[config.mk]
export PLATFORM = ihp-sg13g2
export DESIGN_NAME = spi_cmd_ctrl
export DESIGN_NICKNAME = d
export VERILOG_FILES = /design/src/rtl/spi_cmd_pkg.sv /design/src/rtl/sync_2ff.sv /design/src/rtl/spi_cmd_ctrl.sv
export SDC_FILE = /design/constraint.sdc
export NUM_CORES = 1
export LEC_CHECK = 0
export BUFFER_PORTS_ARGS = -buffer_cell sg13g2_buf_2
export CAP_MARGIN = 0
export CORE_ASPECT_RATIO = 0.9
export CORE_MARGIN = 25
export CORE_UTILIZATION = 45
export DETAILED_ROUTE_END_ITERATION = 12
export PLACE_DENSITY = 0.65
export SYNTH_ARGS = -nofsm -noshare
export SYNTH_HDL_FRONTEND = slang
export SYNTH_HIERARCHICAL = 1
export SYNTH_SLANG_ARGS = --single-unit
[constraint.sdc]
create_clock -name clk_sys -period 1.9 [get_ports clk_sys]
set_clock_uncertainty 0.15 [all_clocks]
set_input_delay 0.095 -clock clk_sys [delete_from_list [all_inputs] [get_ports clk_sys]]
set_output_delay 0.095 -clock clk_sys [all_outputs]
set_load 0.01 [all_outputs]
[src/rtl/spi_cmd_pkg.sv]
// Shared opcodes, sequencer states and status-byte layout for the SPI command controller.
package spi_cmd_pkg;

  localparam logic [7:0] OP_NOP    = 8'h00;
  localparam logic [7:0] OP_WRITE  = 8'h01;
  localparam logic [7:0] OP_READ   = 8'h02;
  localparam logic [7:0] OP_STATUS = 8'h03;
  localparam logic [7:0] OP_CLEAR  = 8'h04;

  typedef enum logic [2:0] {
    IDLE,
    ADDR_HI,
    ADDR_LO,
    WDATA,
    RDATA,
    STAT,
    DISCARD
  } state_e;

  localparam int unsigned STAT_ERR_BIT  = 0;
  localparam int unsigned STAT_OVR_BIT  = 1;
  localparam int unsigned STAT_BUSY_BIT = 2;

  // Pack the status reply byte; unused bits read as zero.
  function automatic logic [7:0] status_byte(input logic busy, input logic ovr, input logic err);
    logic [7:0] s;
    s                = '0;
    s[STAT_BUSY_BIT] = busy;
    s[STAT_OVR_BIT]  = ovr;
    s[STAT_ERR_BIT]  = err;
    return s;
  endfunction

endpackage

[src/rtl/sync_2ff.sv]
// Two-flop synchroniser for a single asynchronous level into clk_sys.
module sync_2ff #(
  parameter logic RST_VAL = 1'b0
) (
  input  logic clk_sys,
  input  logic rst,
  input  logic d,
  output logic q
);

  logic meta;

  always_ff @(posedge clk_sys) begin
    if (rst) begin
      meta <= RST_VAL;
      q    <= RST_VAL;
    end else begin
      meta <= d;
      q    <= meta;
    end
  end

endmodule

[src/rtl/spi_cmd_ctrl.sv]
// SPI packet parser that turns received bytes into single-beat register/framebuffer
// bus accesses with address auto-increment, and returns read/status bytes to spi_slave.
module spi_cmd_ctrl
  import spi_cmd_pkg::*;
#(
  parameter int unsigned ADDR_W      = 16,
  parameter int unsigned ACK_TIMEOUT = 64
) (
  input  logic              clk_sys,
  input  logic              rst,
  input  logic              cs_n,
  input  logic              rx_ready,
  input  logic [7:0]        rx_data,
  output logic [7:0]        tx_data,
  output logic              bus_req,
  output logic              bus_we,
  output logic [ADDR_W-1:0] bus_addr,
  output logic [7:0]        bus_wdata,
  input  logic              bus_ack,
  input  logic [7:0]        bus_rdata,
  output logic              busy
);

  localparam int unsigned     CNT_W    = $clog2(ACK_TIMEOUT + 1);
  localparam logic [CNT_W-1:0] CNT_LAST = CNT_W'(ACK_TIMEOUT - 1);

  state_e              state_q, state_d;
  logic [ADDR_W-1:0]   addr_q, addr_d;
  logic                is_read_q, is_read_d;
  logic                err_q, err_d;
  logic                ovr_q, ovr_d;
  logic [CNT_W-1:0]    cnt_q, cnt_d;
  logic [7:0]          tx_d;
  logic                req_d, we_d, busy_d;
  logic [ADDR_W-1:0]   baddr_d;
  logic [7:0]          wdata_d;

  logic cs_n_sync, cs_active;
  logic ack_c, tmo_c, rx_c, ovr_c, byte_c;

  sync_2ff #(.RST_VAL(1'b1)) u_cs_sync (
    .clk_sys (clk_sys),
    .rst     (rst),
    .d       (cs_n),
    .q       (cs_n_sync)
  );

  // An ack retires before a coincident byte is judged, so that byte is not an overrun.
  assign cs_active = ~cs_n_sync;
  assign ack_c     = bus_req & bus_ack;
  assign tmo_c     = bus_req & ~bus_ack & (cnt_q == CNT_LAST);
  assign rx_c      = rx_ready & cs_active;
  assign ovr_c     = rx_c & bus_req & ~bus_ack;
  assign byte_c    = rx_c & ~ovr_c;

  always_ff @(posedge clk_sys) begin
    if (rst) state_q <= IDLE;
    else     state_q <= state_d;
  end

  always_comb begin
    state_d = state_q;
    if (!cs_active) begin
      state_d = IDLE;
    end else if (tmo_c) begin
      state_d = DISCARD;
    end else if (byte_c) begin
      case (state_q)
        IDLE: begin
          case (rx_data)
            OP_NOP, OP_CLEAR:  state_d = IDLE;
            OP_WRITE, OP_READ: state_d = ADDR_HI;
            OP_STATUS:         state_d = STAT;
            default:           state_d = DISCARD;
          endcase
        end
        ADDR_HI: state_d = ADDR_LO;
        ADDR_LO: state_d = is_read_q ? RDATA : WDATA;
        default: state_d = state_q;
      endcase
    end
  end

  always_comb begin
    addr_d    = addr_q;
    is_read_d = is_read_q;
    err_d     = err_q;
    ovr_d     = ovr_q;
    cnt_d     = cnt_q;
    tx_d      = tx_data;
    req_d     = bus_req;
    we_d      = bus_we;
    baddr_d   = bus_addr;
    wdata_d   = bus_wdata;

    if (bus_req) cnt_d = cnt_q + CNT_W'(1);

    if (ack_c) begin
      req_d  = 1'b0;
      addr_d = addr_q + ADDR_W'(1);
      if (!bus_we && state_q == RDATA) tx_d = bus_rdata;
    end
    if (tmo_c) begin
      req_d = 1'b0;
      err_d = 1'b1;
    end
    if (ovr_c) ovr_d = 1'b1;

    if (byte_c) begin
      case (state_q)
        IDLE: begin
          case (rx_data)
            OP_WRITE: is_read_d = 1'b0;
            OP_READ:  is_read_d = 1'b1;
            OP_CLEAR: begin
              err_d = 1'b0;
              ovr_d = 1'b0;
            end
            OP_NOP, OP_STATUS: ;
            default:  err_d = 1'b1;
          endcase
        end
        ADDR_HI: addr_d = ADDR_W'({rx_data, addr_q[7:0]});
        ADDR_LO: begin
          addr_d = {addr_q[ADDR_W-1:8], rx_data};
          if (is_read_q) begin
            req_d   = 1'b1;
            we_d    = 1'b0;
            baddr_d = addr_d;
            cnt_d   = '0;
          end
        end
        WDATA: begin
          req_d   = 1'b1;
          we_d    = 1'b1;
          baddr_d = addr_d;
          wdata_d = rx_data;
          cnt_d   = '0;
        end
        RDATA: begin
          req_d   = 1'b1;
          we_d    = 1'b0;
          baddr_d = addr_d;
          cnt_d   = '0;
        end
        default: ;
      endcase
    end

    // The FSM is always non-IDLE here, so the busy bit reports bus activity instead.
    if (state_q == STAT) tx_d = status_byte(bus_req, ovr_q, err_q);
    if (!cs_active)      tx_d = '0;

    busy_d = (state_d != IDLE) | req_d;
  end

  always_ff @(posedge clk_sys) begin
    if (rst) begin
      addr_q    <= '0;
      is_read_q <= 1'b0;
      err_q     <= 1'b0;
      ovr_q     <= 1'b0;
      cnt_q     <= '0;
      tx_data   <= '0;
      bus_req   <= 1'b0;
      bus_we    <= 1'b0;
      bus_addr  <= '0;
      bus_wdata <= '0;
      busy      <= 1'b0;
    end else begin
      addr_q    <= addr_d;
      is_read_q <= is_read_d;
      err_q     <= err_d;
      ovr_q     <= ovr_d;
      cnt_q     <= cnt_d;
      tx_data   <= tx_d;
      bus_req   <= req_d;
      bus_we    <= we_d;
      bus_addr  <= baddr_d;
      bus_wdata <= wdata_d;
      busy      <= busy_d;
    end
  end

endmodule

[ihp-sg13g2_excerpts/config.mk]
# From ihp-sg13g2/config.mk (excerpt)
# A value set with ?= is a default, which the design's own settings replace.
export DONT_USE_CELLS += \
sg13g2_lgcp_1 \
sg13g2_sighold \
sg13g2_slgcp_1 \
sg13g2_dfrbp_2
export IO_PLACER_V ?= Metal2
export IO_PLACER_H ?= Metal3
export MIN_ROUTING_LAYER    ?= Metal2
export MAX_ROUTING_LAYER    ?= Metal5
[ihp-sg13g2_excerpts/tech.lef]
# From ihp-sg13g2/lef/sg13g2_tech.lef (excerpt)
LAYER Metal1
  TYPE ROUTING ;
  DIRECTION HORIZONTAL ;
  PITCH 0.42 ;
  WIDTH 0.16 ;
END Metal1
LAYER Metal2
  TYPE ROUTING ;
  DIRECTION VERTICAL ;
  PITCH 0.48 ;
  WIDTH 0.20 ;
END Metal2
LAYER Metal3
  TYPE ROUTING ;
  DIRECTION HORIZONTAL ;
  PITCH 0.42 ;
  WIDTH 0.20 ;
END Metal3
LAYER Metal4
  TYPE ROUTING ;
  DIRECTION VERTICAL ;
  PITCH 0.48 ;
  WIDTH 0.20 ;
END Metal4
LAYER Metal5
  TYPE ROUTING ;
  DIRECTION HORIZONTAL ;
  PITCH 0.42 ;
  WIDTH 0.20 ;
END Metal5
# From ihp-sg13g2/lef/sg13g2_stdcell.lef (excerpt)
SITE CoreSite
  CLASS CORE ;
  SIZE 0.48 BY 3.78 ;
END CoreSite
[ihp-sg13g2_excerpts/setRC.tcl]
# From ihp-sg13g2/setRC.tcl (excerpt)
# kohm/um and pF/um, for estimates until the routed wires are extracted.
set_layer_rc -layer Metal2 -resistance 2.53519E-03 -capacitance 1.69121E-04
set_layer_rc -layer Metal3 -resistance 1.54329E-03 -capacitance 1.82832E-04
set_layer_rc -layer Metal4 -resistance 6.31424E-04 -capacitance 1.66454E-04
set_layer_rc -layer Metal5 -resistance 6.84051E-04 -capacitance 8.57431E-05
set_wire_rc -signal -resistance 2.07259E-03 -capacitance 1.73072E-04
set_wire_rc -clock -resistance 2.48603E-03 -capacitance 1.44812E-04
[ihp-sg13g2_excerpts/cells.lib]
/* An excerpt, not the whole library; the values are those that the flow read. Cells: for some kinds
   of gate, the type with the most total area after synthesis of run 1. It also covers part of the
   worst setup path after layout of run 1. Delay tables are given for some arcs of that path, cut to
   the rows and columns near its slews and loads. The other tables are samples, cut to their first
   index points. Everything else is left out. */
/* ihp-sg13g2/lib/sg13g2_stdcell_typ_1p20V_25C.lib */
library (sg13g2_stdcell_typ_1p20V_25C) {
  delay_model : table_lookup;
  capacitive_load_unit (1,pf);
  leakage_power_unit : "1pW";
  time_unit : "1ns";
  voltage_unit : "1V";
  nom_temperature : 25;
  nom_voltage : 1.2;
  operating_conditions (sg13g2_stdcell_typ_1p20V_25C) {
    process : 1;
    temperature : 25;
    voltage : 1.2;
  }
  power_lut_template (POWER_7x7ds1) {
    variable_1 : input_transition_time;
    variable_2 : total_output_net_capacitance;
  }
  lu_table_template (TIMING_DELAY_7x7ds1) {
    variable_1 : input_net_transition;
    variable_2 : total_output_net_capacitance;
  }
  power_lut_template (passive_POWER_7x1ds1) {
    variable_1 : input_transition_time;
  }
  cell (sg13g2_a21oi_1) {
    area : 9.072;
    cell_leakage_power : 114.477;
    pin (Y) {
      direction : "output";
      function : "!((A1*A2)+B1)";
      timing () {
        related_pin : "A1";
        timing_sense : negative_unate;
        timing_type : combinational;
        cell_rise (TIMING_DELAY_7x7ds1) {
          index_1 ("0.0186, 0.0966");
          index_2 ("0.001, 0.0234");
          values ( \
            "0.0469102, 0.178703", \
            "0.0726478, 0.211162" \
          );
        }
      }
    }
    pin (A1) {
      direction : "input";
      capacitance : 0.00301392;
    }
    pin (A2) {
      direction : "input";
      capacitance : 0.00304949;
    }
    pin (B1) {
      direction : "input";
      capacitance : 0.00287829;
    }
  }
  cell (sg13g2_dfrbpq_1) {
    area : 48.9888;
    cell_leakage_power : 510.516;
    pin (Q) {
      direction : "output";
      function : "IQ";
      timing () {
        related_pin : "CLK";
        timing_sense : non_unate;
        timing_type : rising_edge;
        cell_fall (TIMING_DELAY_7x7ds1) {
          index_1 ("0.0186, 0.0966");
          index_2 ("0.001, 0.0234, 0.039");
          values ( \
            "0.154285, 0.209118, 0.243731", \
            "0.191894, 0.246853, 0.281603" \
          );
        }
      }
    }
    pin (CLK) {
      direction : "input";
      capacitance : 0.00276968;
      internal_power () {
        rise_power (passive_POWER_7x1ds1) {
          index_1 ("0.0186, 0.0966");
          values ( \
            "0.0110468, 0.0106605" \
          );
        }
      }
    }
    pin (D) {
      direction : "input";
      capacitance : 0.00141962;
    }
    pin (RESET_B) {
      direction : "input";
      capacitance : 0.00508666;
    }
    ff (IQ,IQN) {
      clear : "RESET_B'";
      clocked_on : "CLK";
      next_state : "D";
    }
  }
  cell (sg13g2_dlygate4sd3_1) {
    area : 16.3296;
    pin (X) {
      direction : "output";
      function : "A";
      timing () {
        related_pin : "A";
        timing_sense : positive_unate;
        timing_type : combinational;
        cell_rise (TIMING_DELAY_7x7ds1) {
          index_1 ("0.0186, 0.0966");
          index_2 ("0.001, 0.0234");
          values ( \
            "0.345051, 0.422955", \
            "0.385669, 0.463611" \
          );
        }
      }
    }
    pin (A) {
      direction : "input";
      capacitance : 0.00150175;
    }
  }
  cell (sg13g2_mux2_1) {
    area : 18.144;
    cell_leakage_power : 246.339;
    pin (X) {
      direction : "output";
      function : "(!S*A0)+(S*A1)";
      internal_power () {
        related_pin : "S";
        rise_power (POWER_7x7ds1) {
          index_1 ("0.0186, 0.0966");
          index_2 ("0.001, 0.0234");
          values ( \
            "0.00907677, 0.00945737", \
            "0.00898543, 0.00934673" \
          );
        }
      }
    }
    pin (A0) {
      direction : "input";
      capacitance : 0.00278055;
    }
    pin (A1) {
      direction : "input";
      capacitance : 0.00288461;
    }
    pin (S) {
      direction : "input";
      capacitance : 0.00505031;
    }
  }
  cell (sg13g2_nand2_1) {
    area : 7.2576;
    cell_leakage_power : 81.2456;
    pin (Y) {
      direction : "output";
      function : "!(A*B)";
    }
    pin (A) {
      direction : "input";
      capacitance : 0.00288593;
    }
    pin (B) {
      direction : "input";
      capacitance : 0.00297812;
    }
  }
  cell (sg13g2_nand2b_1) {
    area : 9.072;
    pin (Y) {
      direction : "output";
      function : "!(!A_N*B)";
      timing () {
        related_pin : "A_N";
        timing_sense : positive_unate;
        timing_type : combinational;
        cell_fall (TIMING_DELAY_7x7ds1) {
          index_1 ("0.0186, 0.0966");
          index_2 ("0.001, 0.0234, 0.039");
          values ( \
            "0.0626503, 0.158686, 0.222765", \
            "0.0948581, 0.191487, 0.25572" \
          );
        }
      }
    }
    pin (A_N) {
      direction : "input";
      capacitance : 0.00224218;
    }
    pin (B) {
      direction : "input";
      capacitance : 0.00302537;
    }
  }
  cell (sg13g2_o21ai_1) {
    area : 9.072;
    cell_leakage_power : 126.64;
    pin (Y) {
      direction : "output";
      function : "!((A1+A2)*B1)";
      timing () {
        related_pin : "A2";
        timing_sense : negative_unate;
        timing_type : combinational;
        cell_fall (TIMING_DELAY_7x7ds1) {
          index_1 ("0.0186, 0.0966");
          index_2 ("0.001, 0.0234");
          values ( \
            "0.0393224, 0.133673", \
            "0.0625656, 0.168741" \
          );
        }
      }
    }
    pin (A1) {
      direction : "input";
      capacitance : 0.00337155;
    }
    pin (A2) {
      direction : "input";
      capacitance : 0.0033406;
    }
    pin (B1) {
      direction : "input";
      capacitance : 0.00320963;
    }
  }
}
==> After elaboration in Yosys (flattened, before gate mapping) <==
Cells that the tools add are included.
W data, S select, Z words.
{ "totals": {"register_bits": 66, "input_bits": 21} }
{ "op_classes": {"bitwise_logic": 11, "n_reduce_logical": 22, "add_sub_neg": 2, "n_mux": 34, "n_eq_ne": 13} }
{ "op_table": {"columns": ["cell", "n"], "rows": [
  ["$pmux W16 S2", 2],
  ["$mux W16", 3],
  ["$mux W3", 7],
  ["$mux W7", 3],
  ["$pmux W3 S3", 2],
  ["$add A16 B1 Y16 const B", 1],
  ["$eq A8 B2 Y1 const B", 2],
  ["$pmux W7 S2", 1],
  ["$mux W1", 12],
  ["$reduce_and A3 Y1", 3],
  ["$eq A8 B1 Y1 const B", 1],
  ["$eq A8 B3 Y1 const B", 1],
  ["$logic_not A8 Y1", 1],
  ["$reduce_bool A2 Y1", 4],
  ["$reduce_or A2 Y1", 4],
  ["$add A7 B1 Y7 const B", 1],
  ["$and A1 B1 Y1", 7],
  ["$eq A7 B6 Y1 const B", 1],
  ["$eq A3 B2 Y1 const B", 2],
  ["$eq A3 B3 Y1 const B", 2],
  ["$ne A2 B2 Y1 const B", 3],
  ["$pmux W1 S2", 3],
  ["$reduce_and A2 Y1", 3],
  ["$reduce_bool A3 Y1", 2],
  ["9 further kinds", 11]
]} }

==> Depth between registers and ports, before layout <==
Gate-level depths: netlist of run 1.
{ "logic_depth": {"word_depth": 11, "depth_mapped": 9, "ltp_nobuf": 5} }

==> Modules after synthesis <==
Netlist of run 1, hierarchy kept.
{ "by_module_without_submodules": {"columns": ["module", "area_each_um2", "cells_per_inst", "instances", "seq_area_each_um2"], "rows": [
  ["spi_cmd_ctrl", 7119.4, 448, 1, 3135.3],
  ["sync_2ff", 123.4, 5, 1, 98.0]
]} }

==> Least setup slack after synthesis of run 1 <==
Ideal clock, no wire load.
{ "synth_path": {"kind": "reg-to-reg", "startpoint": "register bus_req", "endpoint": "register bus_addr[14]", "stages_incl_launch_ff": 8, "t_required_ns": 1.622, "path_buffers": 2, "arrival_ns": 1.077, "path_slack_ns": 0.545, "period_less_slack_ns": 1.355, "cell_sequence": "dfrbpq_1 buf_8 and4_1 buf_2 nand2_1 nor4_1 xnor2_1 a21oi_1"} }
{ "synth_via": {"elab_chain_len": 5} }
{ "synth_lines": {"columns": ["element", "line", "source"], "rows": [
  ["start: declaration", "spi_cmd_ctrl.sv:15", "output logic bus_req,"],
  ["start signal: assignment", "spi_cmd_ctrl.sv:177", "bus_req <= req_d;"],
  ["$and A1 B1 Y1 (2 in series)", "spi_cmd_ctrl.sv:53", "assign ovr_c = rx_c & bus_req & ~bus_ack;"],
  ["$not A1 Y1", "spi_cmd_ctrl.sv:54", "assign byte_c = rx_c & ~ovr_c;"],
  ["$and A1 B1 Y1", "spi_cmd_ctrl.sv:54", null],
  ["$reduce_and A3 Y1 (no line)", null, null],
  ["end signal: assignment", "spi_cmd_ctrl.sv:179", "bus_addr <= baddr_d;"],
  ["end: declaration", "spi_cmd_ctrl.sv:17", "output logic [ADDR_W-1:0] bus_addr,"]
]} }
Parallel ways exist; a longest one is shown, timed or not.
A chain may end at the register's enable or synchronous reset.

==> Final worst setup path of run 1 <==
{ "layout_path": {"startpoint": "register u_cs_sync.q", "endpoint": "register is_read_q"} }
{ "layout_via": {"elab_chain_len": 7} }
{ "layout_lines": {"columns": ["element", "line", "source"], "rows": [
  ["start: declaration", "sync_2ff.sv:8", "output logic q"],
  ["start signal: assignment", "sync_2ff.sv:19", "q <= meta;"],
  ["$not A1 Y1 *", "spi_cmd_ctrl.sv:49", "assign cs_active = ~cs_n_sync;"],
  ["$and A1 B1 Y1 *", "spi_cmd_ctrl.sv:52", "assign rx_c = rx_ready & cs_active;"],
  ["$and A1 B1 Y1 (2 in series)", "spi_cmd_ctrl.sv:53", null],
  ["$not A1 Y1", "spi_cmd_ctrl.sv:54", null],
  ["$and A1 B1 Y1 *", "spi_cmd_ctrl.sv:54", null],
  ["$reduce_and A3 Y1 (no line) *", null, null],
  ["end signal: assignment", "spi_cmd_ctrl.sv:172", "is_read_q <= is_read_d;"],
  ["end: declaration", "spi_cmd_ctrl.sv:29", "logic is_read_q, is_read_d;"]
]} }
Mark *: on every way between the ends. The rest lies on a longest branch, timed or not.

==> The excerpt's cells in the synthesized netlist of run 1 <==
{ "synth_cells_by_type": {"columns": ["cell", "n", "total_area_um2"], "rows": [
  ["dfrbpq_1", 66, 3233.3],
  ["mux2_1", 24, 435.5],
  ["a21oi_1", 42, 381.0],
  ["o21ai_1", 36, 326.6],
  ["nand2_1", 37, 268.5],
  ["nand2b_1", 9, 81.6],
  ["types not in the excerpt (28)", 239, 2516.3],
  ["all cells", 453, 7242.8]
]} }

==> Slew, load and delay along the final worst setup path of run 1 <==
Loads are pin plus wire capacitance. Wire resistance can move a delay away from a plain table lookup.
{ "layout_path_start": {"kind": "reg-to-reg", "launch_clk_at_ns": 0.3316} }
{ "layout_path_arcs": {"columns": ["cell", "arc", "edge_in_out", "input_wire_delay_ns", "input_transition_ns", "fanout", "load_pF", "cell_delay_ns", "out_arrival_ns"], "rows": [
  ["dfrbpq_1", "CLK->Q", "rise->fall", 0.0000, 0.0326, 3, 0.0127, 0.1896, 0.5212],
  ["nand2b_1", "A_N->Y", "fall->fall", 0.0001, 0.0473, 4, 0.0261, 0.1815, 0.7028],
  ["nor4_2", "C->Y", "fall->rise", 0.0004, 0.1572, 5, 0.0272, 0.2899, 0.9931],
  ["and3_1", "C->X", "rise->rise", 0.0005, 0.2826, 1, 0.0048, 0.1883, 1.1819],
  ["o21ai_1", "A2->Y", "rise->fall", 0.0000, 0.0420, 1, 0.0045, 0.0616, 1.2436],
  ["a21oi_1", "A1->Y", "fall->rise", 0.0000, 0.0545, 1, 0.0040, 0.0768, 1.3204],
  ["dlygate4sd3_1", "A->X", "rise->rise", 0.0000, 0.0661, 1, 0.0034, 0.3780, 1.6985]
]} }
{ "layout_capture": {"arrival_ns": 1.6985, "t_required_ns": 1.9672, "path_slack_ns": 0.2686} }

==> results of run 1 <==
==> routing by layer <==
metal   track usage (%)  up-vias  share of wire (%)
Metal3            11.31       75                 48
Metal4                0        0                3.3
Metal2            16.29     1602                 48
Metal5                0        -                  0
Metal1                -     1893                  -
==> worst max path at each step <==
stage	to	slack (ns)	startpoint
2_1_floorplan	bus_addr[14]$_SDFFE_PP0P_	0.54	bus_req$_SDFF_PP0_
3_3_place_gp	addr_q[5]$_SDFFE_PP0P_	0.34	state_q[1]$_SDFF_PP0_
3_5_place_dp	addr_q[5]$_SDFFE_PP0P_	0.34	state_q[1]$_SDFF_PP0_
4_1_cts	is_read_q$_SDFFE_PP0P_	0.31	u_cs_sync/q$_SDFF_PP1_
5_1_grt	is_read_q$_SDFFE_PP0P_	0.17	u_cs_sync/q$_SDFF_PP1_
6_report	is_read_q$_SDFFE_PP0P_	0.27	u_cs_sync/q$_SDFF_PP1_
==> timing repair <==
item	CTS	global route
endpoints found under the hold margin	45	0
gates resized for setup	0	0
hold buffers	23	0
==> cells in the final DEF (no fill, tap or decap), types with 6 or more instances in the layout <==
| master | count |
|---|---|
| a21oi_1 | 42 |
| buf_2 | 60 |
| nor2_1 | 13 |
| nand2b_1 | 9 |
| nor2b_1 | 14 |
| nor4_2 | 6 |
| tiehi | 66 |
| inv_1 | 26 |
| dlygate4sd3_1 | 23 |
| buf_1 | 35 |
| xor2_1 | 7 |
| dfrbpq_1 | 66 |
| or2_1 | 6 |
| nand2_1 | 37 |
| xnor2_1 | 12 |
| nand3_1 | 25 |
| buf_8 | 17 |
| o21ai_1 | 36 |
| nand4_1 | 11 |
| mux2_1 | 24 |
| nor3_1 | 16 |
| and2_1 | 21 |
| a22oi_1 | 8 |
| nor4_1 | 9 |
| and4_1 | 6 |
==> logic make-up (layout without fill, tap and decap cells) <==
family                 count (synthesis)  in the layout  share of synthesized area, %
AND/OR/NAND/NOR                      190            190                         25.55
flip-flops                            66             66                         44.64
multiplexers                          24             24                         6.012
buffers and inverters                 58            162                         7.340
AO/OA/AOI/OAI                         94             94                         12.45
other                                  2             66                        0.2004
XOR/XNOR                              19             19                         3.808
==> power groups by stage <==
| stage | logic [uW] | clock network, uW | registers, uW |
|---|---|---|---|
| 2_1_floorplan | 43.7 | 0 | 1900 |
| 3_3_place_gp | 72.9 | 0 | 1900 |
| 3_5_place_dp | 73.8 | 0 | 1900 |
| 4_1_cts | 100 | 1110 | 1880 |
| 5_1_grt | 113 | 1170 | 1880 |
| 6_report | 101 | 1080 | 1880 |
==> worst max-delay path: cells and delay by family, from the launching register on <==
| family | cells | cell delay [ns] |
|---|---|---|
| buffers and inverters | 1 | 0.38 |
| AOI/OAI and AO/OA | 2 | 0.14 |
| DFF | 1 | 0.19 |
| and+or+nand+nor | 3 | 0.66 |
==> registers in the layout, summed over array words and instances (netlist names), 3 cells and up <==
register   cells
addr_q        16
bus_addr      16
bus_wdata      8
tx_data        8
cnt_q          7
state_q        3
==> stage by stage <==
stage	area [um^2]	hold WS (ns)	std cells	worst slack (ns)
3_5_place_dp	8063	0.1121	567	0.3413
4_1_cts	8907	0.1443	621	0.3052
5_1_grt	8907	0.1463	621	0.1712
2_1_floorplan	7708	0.05017	517	0.5448
6_report	8907	0.1383	621	0.2686
3_3_place_gp	8063	0.1110	567	0.3428
==> area by class of cell <==
cell class / instances / area share [%]
repair buffers: 119 / 13.44
multi-input cells: 327 / 38.89
clock inverters: 14 / 0.8556
tie cells: 66 / 5.378
clock buffers: 17 / 4.400
inverters: 12 / 0.7333
flip-flops and latches: 66 / 36.30
==> impl_metrics.py, run 1 <==
metrics = {
    "run_status": {
        "status": "complete, but fails checks",
        "violations": "max-fanout violations",
    },
    "route": {
        "drt_pre_antenna_iters": 4,
        "drt_iter0_drc": 208,
        "vias": 3570,
        "routed_wl_um": 14890,
        "wl_metal4_um": 497,
        "metal2_length_um": 7216,
        "dr_wl_metal3_um": 7179,
        "via_per_inst": 5.749,
        "drtAntennaViolNets": 0,
        "drcViolationCount": 0,
        "wl_per_cell_um": 23.98,
    },
    "worst_setup_path": {
        "cp_cell_sequence": "nand2b_1 > nor4_2 > and3_1 > o21ai_1 > a21oi_1 > dlygate4sd3_1",
        "crit_fanout": 5,
        "path_class": "flip-flop to flip-flop",
        "critPathMaxStageDelay_ns": 0.38,
        "slowest_stage": "dlygate4sd3_1",
        "r2r_end": "is_read_q$_SDFFE_PP0P_",
        "worst_setup_path_start_kind": "flip-flop",
        "endpoint_kind": "flip-flop",
        "crit_required_ns": 1.97,
        "arrival_ns": 1.70,
        "r2r_start": "u_cs_sync/q$_SDFF_PP1_",
        "r2r_cells": 6,
        "regToRegSetupSlack_ns": 0.27,
    },
    "floorplanning": {
        "rows": 31,
        "chipWidth_um": 183.7,
        "tapCellCount": 0,
        "io_pins": 56,
        "start_util_pct": 46.49,
        "die_h_um": 170.4,
        "core_area_um2": 15580,
        "dieArea_um2": 31300,
    },
    "synthesis": {
        "synth_flop_cell": "dfrbpq_1",
        "ys_warn_count": 4,
        "synth_area_um2": 7243,
        "syn_avg_cell_area_um2": 15.99,
        "syn-instance-count": 453,
        "synth_top_area_share_pct": 44.64,
        "synth.area.top_cells": "dfrbpq_1, mux2_1, a21oi_1, o21ai_1, nand2_1",
        "yosysMostFrequentCell": "dfrbpq_1",
        "ys_seq_elements": 66,
        "synth.distinct_cells": 34,
        "seq_area_frac_synth_pct": 44.64,
        "netlist_top_cells_count": "dfrbpq_1, a21oi_1, nand2_1",
        "synth_top_area_cell": "dfrbpq_1",
    },
    "finish": {
        "finish.utilization_pct": 57.17,
        "area_growth_pct": 22.97,
        "n_fill_cell": 873,
        "multi_input_area_um2": 3464,
        "final_nets": 630,
        "diodes": 0,
        "drive_above_1_share_pct": 14.17,
        "ff_latch_area_um2": 3233,
    },
    "place": {
        "hpwl_um": 11410,
        "gp_congestion": 0.5050,
        "portBuffers": 55,
    },
    "sta": {
        "drv_fanout": 1,
        "timing.fmax_mhz": 613.0,
        "setup_tns_ns": 0,
        "worst_pin_slew_ns": 0.4262,
        "fin_crit_ns": 1.631,
        "maxSlewViolCount": 0,
        "setup-violations-final": 0,
        "min_period_over_period_pct": 85.86,
        "final_hold_viol_count": 0,
        "slew_headroom_pct": 83.00,
        "rsz0062_at_grt": "false",
    },
    "global_routing": {
        "track_usage_pct": 6.765,
        "grt_pass1_vias": 3703,
        "grt_max_degree": 17,
        "antenna_found_initial": 0,
        "grt_first_pass_wirelength_um": 24260,
        "grt_overflow_total": 0,
    },
    "power_and_ir_drop": {
        "p_leak_uw": 0.4606,
        "intPower_uw": 2579,
        "power_frac_seq_pct": 61.5,
        "combPwrFrac_pct": 3.3,
        "p_per_area_nw_per_um2": 343.3,
        "ir_drop_mv": 10.47,
        "p_switching_uw": 478.1,
        "power_uw": 3058,
        "clkPwrFrac_pct": 35.2,
        "switching_share_pct": 15.63,
    },
    "clock_tree": {
        "numCtsBuffers": 17,
        "clk_pin_slew_ns": 0.03,
        "cts_root_buffer": "buf_4",
        "cts_tree": "done",
        "cts_setup_buffers": 0,
        "clock_path_buffers": 2,
        "cts_htree_levels": 4,
        "clk_latency_ns": 0.33,
        "cts_sinks": 66,
    },
    "job": {
        "cap_violations": 0,
    },
    "hold_path": {
        "holdPathStages": 2,
        "min_path_type": "flip-flop to flip-flop",
        "hold_start": "bus_addr[7]$_SDFFE_PP0P_",
        "hold_end": "bus_addr[7]$_SDFFE_PP0P_",
    },
}
No activity file was read; power rests on OpenSTA's default activity.
==> run 2: changes to the inputs <==
--- a/config.mk
+++ b/config.mk
@@ -12,6 +12,7 @@
 export CORE_UTILIZATION = 45
 export DETAILED_ROUTE_END_ITERATION = 12
 export PLACE_DENSITY = 0.65
+export RECOVER_POWER = 50
 export SYNTH_ARGS = -nofsm -noshare
 export SYNTH_HDL_FRONTEND = slang
 export SYNTH_HIERARCHICAL = 1
==> constraint.sdc (replaced) <==
create_clock -name clk_sys -period 1.9 [get_ports clk_sys]
set_clock_uncertainty 0.15 [all_clocks]
set_input_delay 0.19 -clock clk_sys [delete_from_list [all_inputs] [get_ports clk_sys]]
set_output_delay 0.19 -clock clk_sys [all_outputs]
set_load 0.01 [all_outputs]
==> run 2 against run 1 <==
The flow still finishes with violations (max-fanout violations). Sequential cell count unchanged. Critical path depth unchanged. Global-route usage about the same. Worst hold slack got worse by 0.12 ns. Sequential power about the same. Final cell count decreased by 2.3%. Core utilization decreased by 1.9 points. Combinational power decreased by 12%.
==> impl_metrics.py, run 2 (synthesized netlist as in run 1, its figures left out) <==
metrics = {
    "clock_tree": {
        "cts_setup_buffers": 0,
        "postCtsResizedCells": 0,
        "cts_sinks": 66,
        "clk_latency_ns": 0.34,
        "cts_root_buffer": "buf_4",
        "numCtsBuffers": 17,
        "cts_htree_levels": 4,
        "cts_tree": "done",
        "clock_path_buffers": 2,
        "clk_pin_slew_ns": 0.03,
        "ctsHoldBuffers": 12,
    },
    "power_and_ir_drop": {
        "power_frac_seq_pct": 61.7,
        "clkPwrFrac_pct": 35.4,
        "combPwrFrac_pct": 2.9,
        "intPower_uw": 2568,
        "p_leak_uw": 0.4658,
        "power_uw": 3045,
        "ir_drop_mv": 5.361,
        "p_switching_uw": 476.4,
        "switching_share_pct": 15.64,
        "p_per_area_nw_per_um2": 353.5,
    },
    "finish": {
        "top_regs": "addr_q (16), bus_addr (16)",
        "drive_above_1_share_pct": 7.578,
        "final_common_cell": "buf_1",
        "diodes": 0,
        "fin_area_um2": 8615,
        "area_growth_pct": 18.94,
        "final_cell_mix": "buf_1, dfrbpq_1, tiehi",
        "final_nets": 616,
        "n_fill_cell": 917,
        "multi_input_area_um2": 3464,
        "ff_latch_area_um2": 3233,
    },
    "sta": {
        "drv_fanout": 1,
        "final_hold_viol_count": 0,
        "rsz0062_at_grt": "false",
        "min_period_over_period_pct": 85.88,
        "hold_ws_ns": 0.02078,
        "setup_slack_ns": 0.2682,
        "worst_pin_slew_ns": 0.3132,
        "maxSlewViolCount": 0,
        "timing.fmax_mhz": 612.8,
        "setup-violations-final": 0,
        "fin_crit_ns": 1.632,
        "slew_headroom_pct": 87.51,
        "setup_tns_ns": 0,
    },
    "global_routing": {
        "grt_overflow_total": 0,
        "track_usage_pct": 6.724,
        "grt_max_degree": 17,
        "grt_first_pass_wirelength_um": 23630,
        "antenna_found_initial": 0,
        "grt_pass1_vias": 3633,
    },
    "place": {
        "portBuffers": 55,
        "placed_area_um2": 8018,
        "hpwl_um": 11550,
        "gp_congestion": 0.5071,
        "pre_cts_slack_ns": 0.3321,
    },
    "route": {
        "routed_wl_um": 14800,
        "drt_iter0_drc": 191,
        "drtAntennaViolNets": 0,
        "metal2_length_um": 7235,
        "wl_metal4_um": 294,
        "vias": 3457,
        "dr_wl_metal3_um": 7198,
        "wl_per_cell_um": 24.39,
        "drcViolationCount": 0,
        "drt_pre_antenna_iters": 4,
        "via_per_inst": 5.695,
    },
    "worst_setup_path": {
        "worst_setup_path_start_kind": "flip-flop",
        "arrival_ns": 1.70,
        "path_class": "flip-flop to flip-flop",
        "endpoint_kind": "flip-flop",
        "crit_required_ns": 1.97,
        "crit_fanout": 7,
    },
    "run_status": {
        "violations": "max-fanout violations",
        "status": "complete, but fails checks",
    },
    "floorplanning": {
        "rows": 31,
        "die_h_um": 170.4,
        "core_area_um2": 15580,
        "start_util_pct": 46.49,
        "chipWidth_um": 183.7,
        "dieArea_um2": 31300,
        "tapCellCount": 0,
        "io_pins": 56,
    },
    "job": {
        "cap_violations": 0,
    },
    "hold_path": {
        "min_path_type": "input pin to flip-flop",
    },
}
-- run 2: power by group through the flow --
stage / logic, uW / clock network [uW] / registers, uW
after global routing: 100 / 1170 / 1880
final: 89.2 / 1080 / 1880
after CTS: 88.1 / 1110 / 1880
after floorplan: 43.7 / 0 / 1900
after detailed placement: 73.9 / 0 / 1900
after global placement: 73.1 / 0 / 1900
-- run 2: final timing paths --
check | from | endpoint | slack (ns) | depth (start not counted)
worst min register to register | u_cs_sync/meta$_SDFF_PP1_ | u_cs_sync/q$_SDFF_PP1_ | 0.14 | 1
worst max-delay path | bus_req$_SDFF_PP0_ | is_read_q$_SDFFE_PP0P_ | 0.27 | 6
worst max register to register | bus_req$_SDFF_PP0_ | is_read_q$_SDFFE_PP0P_ | 0.27 | 6
worst min-delay path | rx_data[4] | addr_q[12]$_SDFFE_PP0P_ | 0.02 | 3
-- run 2: layout make-up --
type / count / share of cell area (%)
Tie cell: 66 / 5.560
Timing Repair Buffer: 105 / 10.51
Sequential cell: 66 / 37.53
Clock inverter: 14 / 0.8846
Clock buffer: 17 / 4.549
Inverter: 12 / 0.7582
Multi-Input combinational cell: 327 / 40.21
-- run 2: critical path: stages, from the launching register on --
cell and delay [ns]:
dfrbpq_1 0.24, nor2b_2 0.16, nor4_2 0.27, and3_1 0.18, o21ai_1 0.07, a21oi_1 0.08
dlygate4sd3_1 0.38
-- run 2: routing by layer --
layer   GRT usage, %  part of all wire, %  vias up
Metal5             0                 0.49        -
Metal4             0                  2.0        4
Metal3         11.47                   49       47
Metal2         15.90                   49     1541
Metal1             -                    -     1865
-- run 2: stage by stage --
| stage | cells | util [%] |
|---|---|---|
| 5_1_grt | 607 | 55.29 |
| 6_report | 607 | 55.29 |
| 2_1_floorplan | 517 | - |
| 3_5_place_dp | 564 | 51.46 |
| 3_3_place_gp | 564 | 51.46 |
| 4_1_cts | 607 | 55.72 |
==> run 3: changes to the inputs <==
--- a/config.mk
+++ b/config.mk
@@ -11,8 +11,9 @@
 export CORE_MARGIN = 25
 export CORE_UTILIZATION = 45
 export DETAILED_ROUTE_END_ITERATION = 12
-export PLACE_DENSITY = 0.65
+export PLACE_DENSITY = 0.61
 export RECOVER_POWER = 50
+export SLEW_MARGIN = 20
 export SYNTH_ARGS = -nofsm -noshare
 export SYNTH_HDL_FRONTEND = slang
 export SYNTH_HIERARCHICAL = 1
==> run 3 against run 2 <==
The flow still finishes with violations (max-fanout violations). Routed wire length grew 2.3%. Largest power group unchanged. Global-route usage is essentially flat. Worst hold slack gained 0.0013 ns. Maximum frequency shrank 2.4%.
==> impl_metrics.py, run 3 (synthesized netlist as in run 1, its figures left out) <==
metrics = {
    "run_status": {
        "status": "complete, but fails checks",
        "violations": "max-fanout violations",
    },
    "global_routing": {
        "grt_first_pass_wirelength_um": 23820,
        "antenna_found_initial": 0,
        "track_usage_pct": 6.765,
        "grt_max_degree": 17,
        "grt_pass1_vias": 3697,
        "gr-max-usage-layer": "Metal2",
        "grtUsagemetal2_pct": 16.16,
        "grtUsagemetal3_pct": 11.27,
        "metal4_usage_pct": 0.1883,
        "grt_overflow_total": 0,
    },
    "clock_tree": {
        "postCtsResizedCells": 0,
        "clock_path_buffers": 2,
        "clk_latency_ns": 0.34,
        "cts_root_buffer": "buf_4",
        "cts_tree": "done",
        "cts_setup_buffers": 0,
        "cts_sinks": 66,
        "cts_htree_levels": 4,
        "clk_pin_slew_ns": 0.03,
        "ctsHoldBuffers": 11,
        "numCtsBuffers": 17,
    },
    "route": {
        "drt_iter0_drc": 194,
        "routed_wl_um": 15140,
        "wl_per_cell_um": 24.81,
        "vias": 3544,
        "drt_pre_antenna_iters": 4,
        "via_per_inst": 5.810,
        "drtAntennaViolNets": 0,
        "drcViolationCount": 0,
    },
    "sta": {
        "setup_tns_ns": 0,
        "min_period_over_period_pct": 87.98,
        "drv_fanout": 1,
        "final_hold_viol_count": 0,
        "slew_headroom_pct": 84.06,
        "maxSlewViolCount": 0,
        "rsz0062_at_grt": "false",
        "timing.fmax_mhz": 598.2,
        "fin_crit_ns": 1.672,
        "worst_pin_slew_ns": 0.3997,
        "hold_ws_ns": 0.02210,
        "setup-violations-final": 0,
    },
    "finish": {
        "top_regs": "addr_q (16), bus_addr (16)",
        "multi_input_area_um2": 3453,
        "final_nets": 619,
        "n_fill_cell": 886,
        "final_cell_mix": "buf_1, dfrbpq_1, tiehi",
        "area_growth_pct": 19.26,
        "final_common_cell": "buf_1",
        "fin_area_um2": 8638,
        "drive_above_1_share_pct": 8.033,
        "diodes": 0,
        "finish.utilization_pct": 55.44,
        "ff_latch_area_um2": 3233,
    },
    "power_and_ir_drop": {
        "p_leak_uw": 0.4702,
        "p_switching_uw": 479.3,
        "switching_share_pct": 15.73,
        "power_frac_seq_pct": 61.6,
        "p_per_area_nw_per_um2": 352.9,
        "intPower_uw": 2568,
        "clkPwrFrac_pct": 35.4,
        "combPwrFrac_pct": 3.0,
        "ir_drop_mv": 3.032,
    },
    "job": {
        "cap_violations": 0,
    },
    "worst_setup_path": {
        "crit_fanout": 8,
        "crit_start": "bus_req$_SDFF_PP0_",
        "arrival_ns": 1.73,
        "critPathBufInv": 1,
        "regToRegSetupSlack_ns": 0.23,
        "r2r_cells": 6,
        "critPathMaxStageDelay_ns": 0.29,
        "crit_required_ns": 1.96,
        "worst_setup_path_start_kind": "flip-flop",
        "crit_family": "simple AND/OR/NAND/NOR gates",
        "cp.depth": 6,
        "cp_cell_sequence": "buf_1 > and4_1 > nand2_1 > nor4_1 > xnor2_1 > a21oi_1",
        "r2r_start": "bus_req$_SDFF_PP0_",
        "slowest_stage": "and4_1",
        "path_class": "flip-flop to flip-flop",
        "r2r_end": "bus_addr[13]$_SDFFE_PP0P_",
        "endpoint_kind": "flip-flop",
        "cp-endpoint": "bus_addr[13]$_SDFFE_PP0P_",
    },
    "hold_path": {
        "min_path_type": "input pin to flip-flop",
        "holdPathStages": 3,
    },
    "floorplanning": {
        "chipWidth_um": 183.7,
        "die_h_um": 170.4,
        "core_area_um2": 15580,
        "io_pins": 56,
        "tapCellCount": 0,
        "start_util_pct": 46.49,
        "dieArea_um2": 31300,
        "rows": 31,
    },
    "place": {
        "gp_congestion": 0.4989,
        "portBuffers": 55,
        "hpwl_um": 11580,
        "placed_area_um2": 8069,
    },
}
run 3: stage by stage:
stage               power (uW)  setup WS [ns]  cells
finish                    3048         0.2284    610
global route              3157        0.07339    610
CTS                       3073         0.2205    610
detailed placement        1974         0.2430    568
global placement          1973         0.2818    568
floorplan                 1942         0.5448    517
run 3: worst min path at each step:
stage | startpoint | to | slack, ns
global route | rx_data[5] | addr_q[13]$_SDFFE_PP0P_ | 0.001
CTS | rx_data[7] | bus_wdata[7]$_SDFFE_PP0P_ | 0.01
global placement | u_cs_sync/meta$_SDFF_PP1_ | u_cs_sync/q$_SDFF_PP1_ | 0.12
floorplan | ovr_q$_SDFF_PP0_ | ovr_q$_SDFF_PP0_ | 0.11
detailed placement | bus_addr[7]$_SDFFE_PP0P_ | bus_addr[7]$_SDFFE_PP0P_ | 0.14
finish | rx_data[5] | addr_q[13]$_SDFFE_PP0P_ | 0.02
run 3: area by class of cell:
type                    count  area share [%]
clock buffers              17           4.537
clock inverters            14          0.8822
inverters                  12          0.7561
multi-input cells         327           39.97
flip-flops and latches     66           37.43
tie cells                  66           5.545
repair buffers            108           10.88
run 3: worst register-to-register path, delay by kind of cell (launching register included):
family                 cells  stage delay [ns]
AO/OA/AOI/OAI              1             0.08
buffers and inverters      1             0.18
XOR/XNOR                   1             0.14
AND/OR/NAND/NOR            3             0.78
flip-flops                 1             0.22
run 3: power groups by stage:
| stage | Combinational, uW | Sequential (uW) | Clock (uW) |
|---|---|---|---|
| 2_1_floorplan | 43.7 | 1900 | 0 |
| 3_3_place_gp | 74.5 | 1900 | 0 |
| 3_5_place_dp | 75.1 | 1900 | 0 |
| 4_1_cts | 88.9 | 1880 | 1110 |
| 5_1_grt | 102 | 1880 | 1180 |
| 6_report | 90.0 | 1880 | 1080 |
run 3: layer usage:
metal	vias up	wire, um	share of wire, %
Metal4	4	331	2.2
Metal1	1869	-	-
Metal2	1603	7613	50
Metal3	68	7170	47
Metal5	-	21	0.14
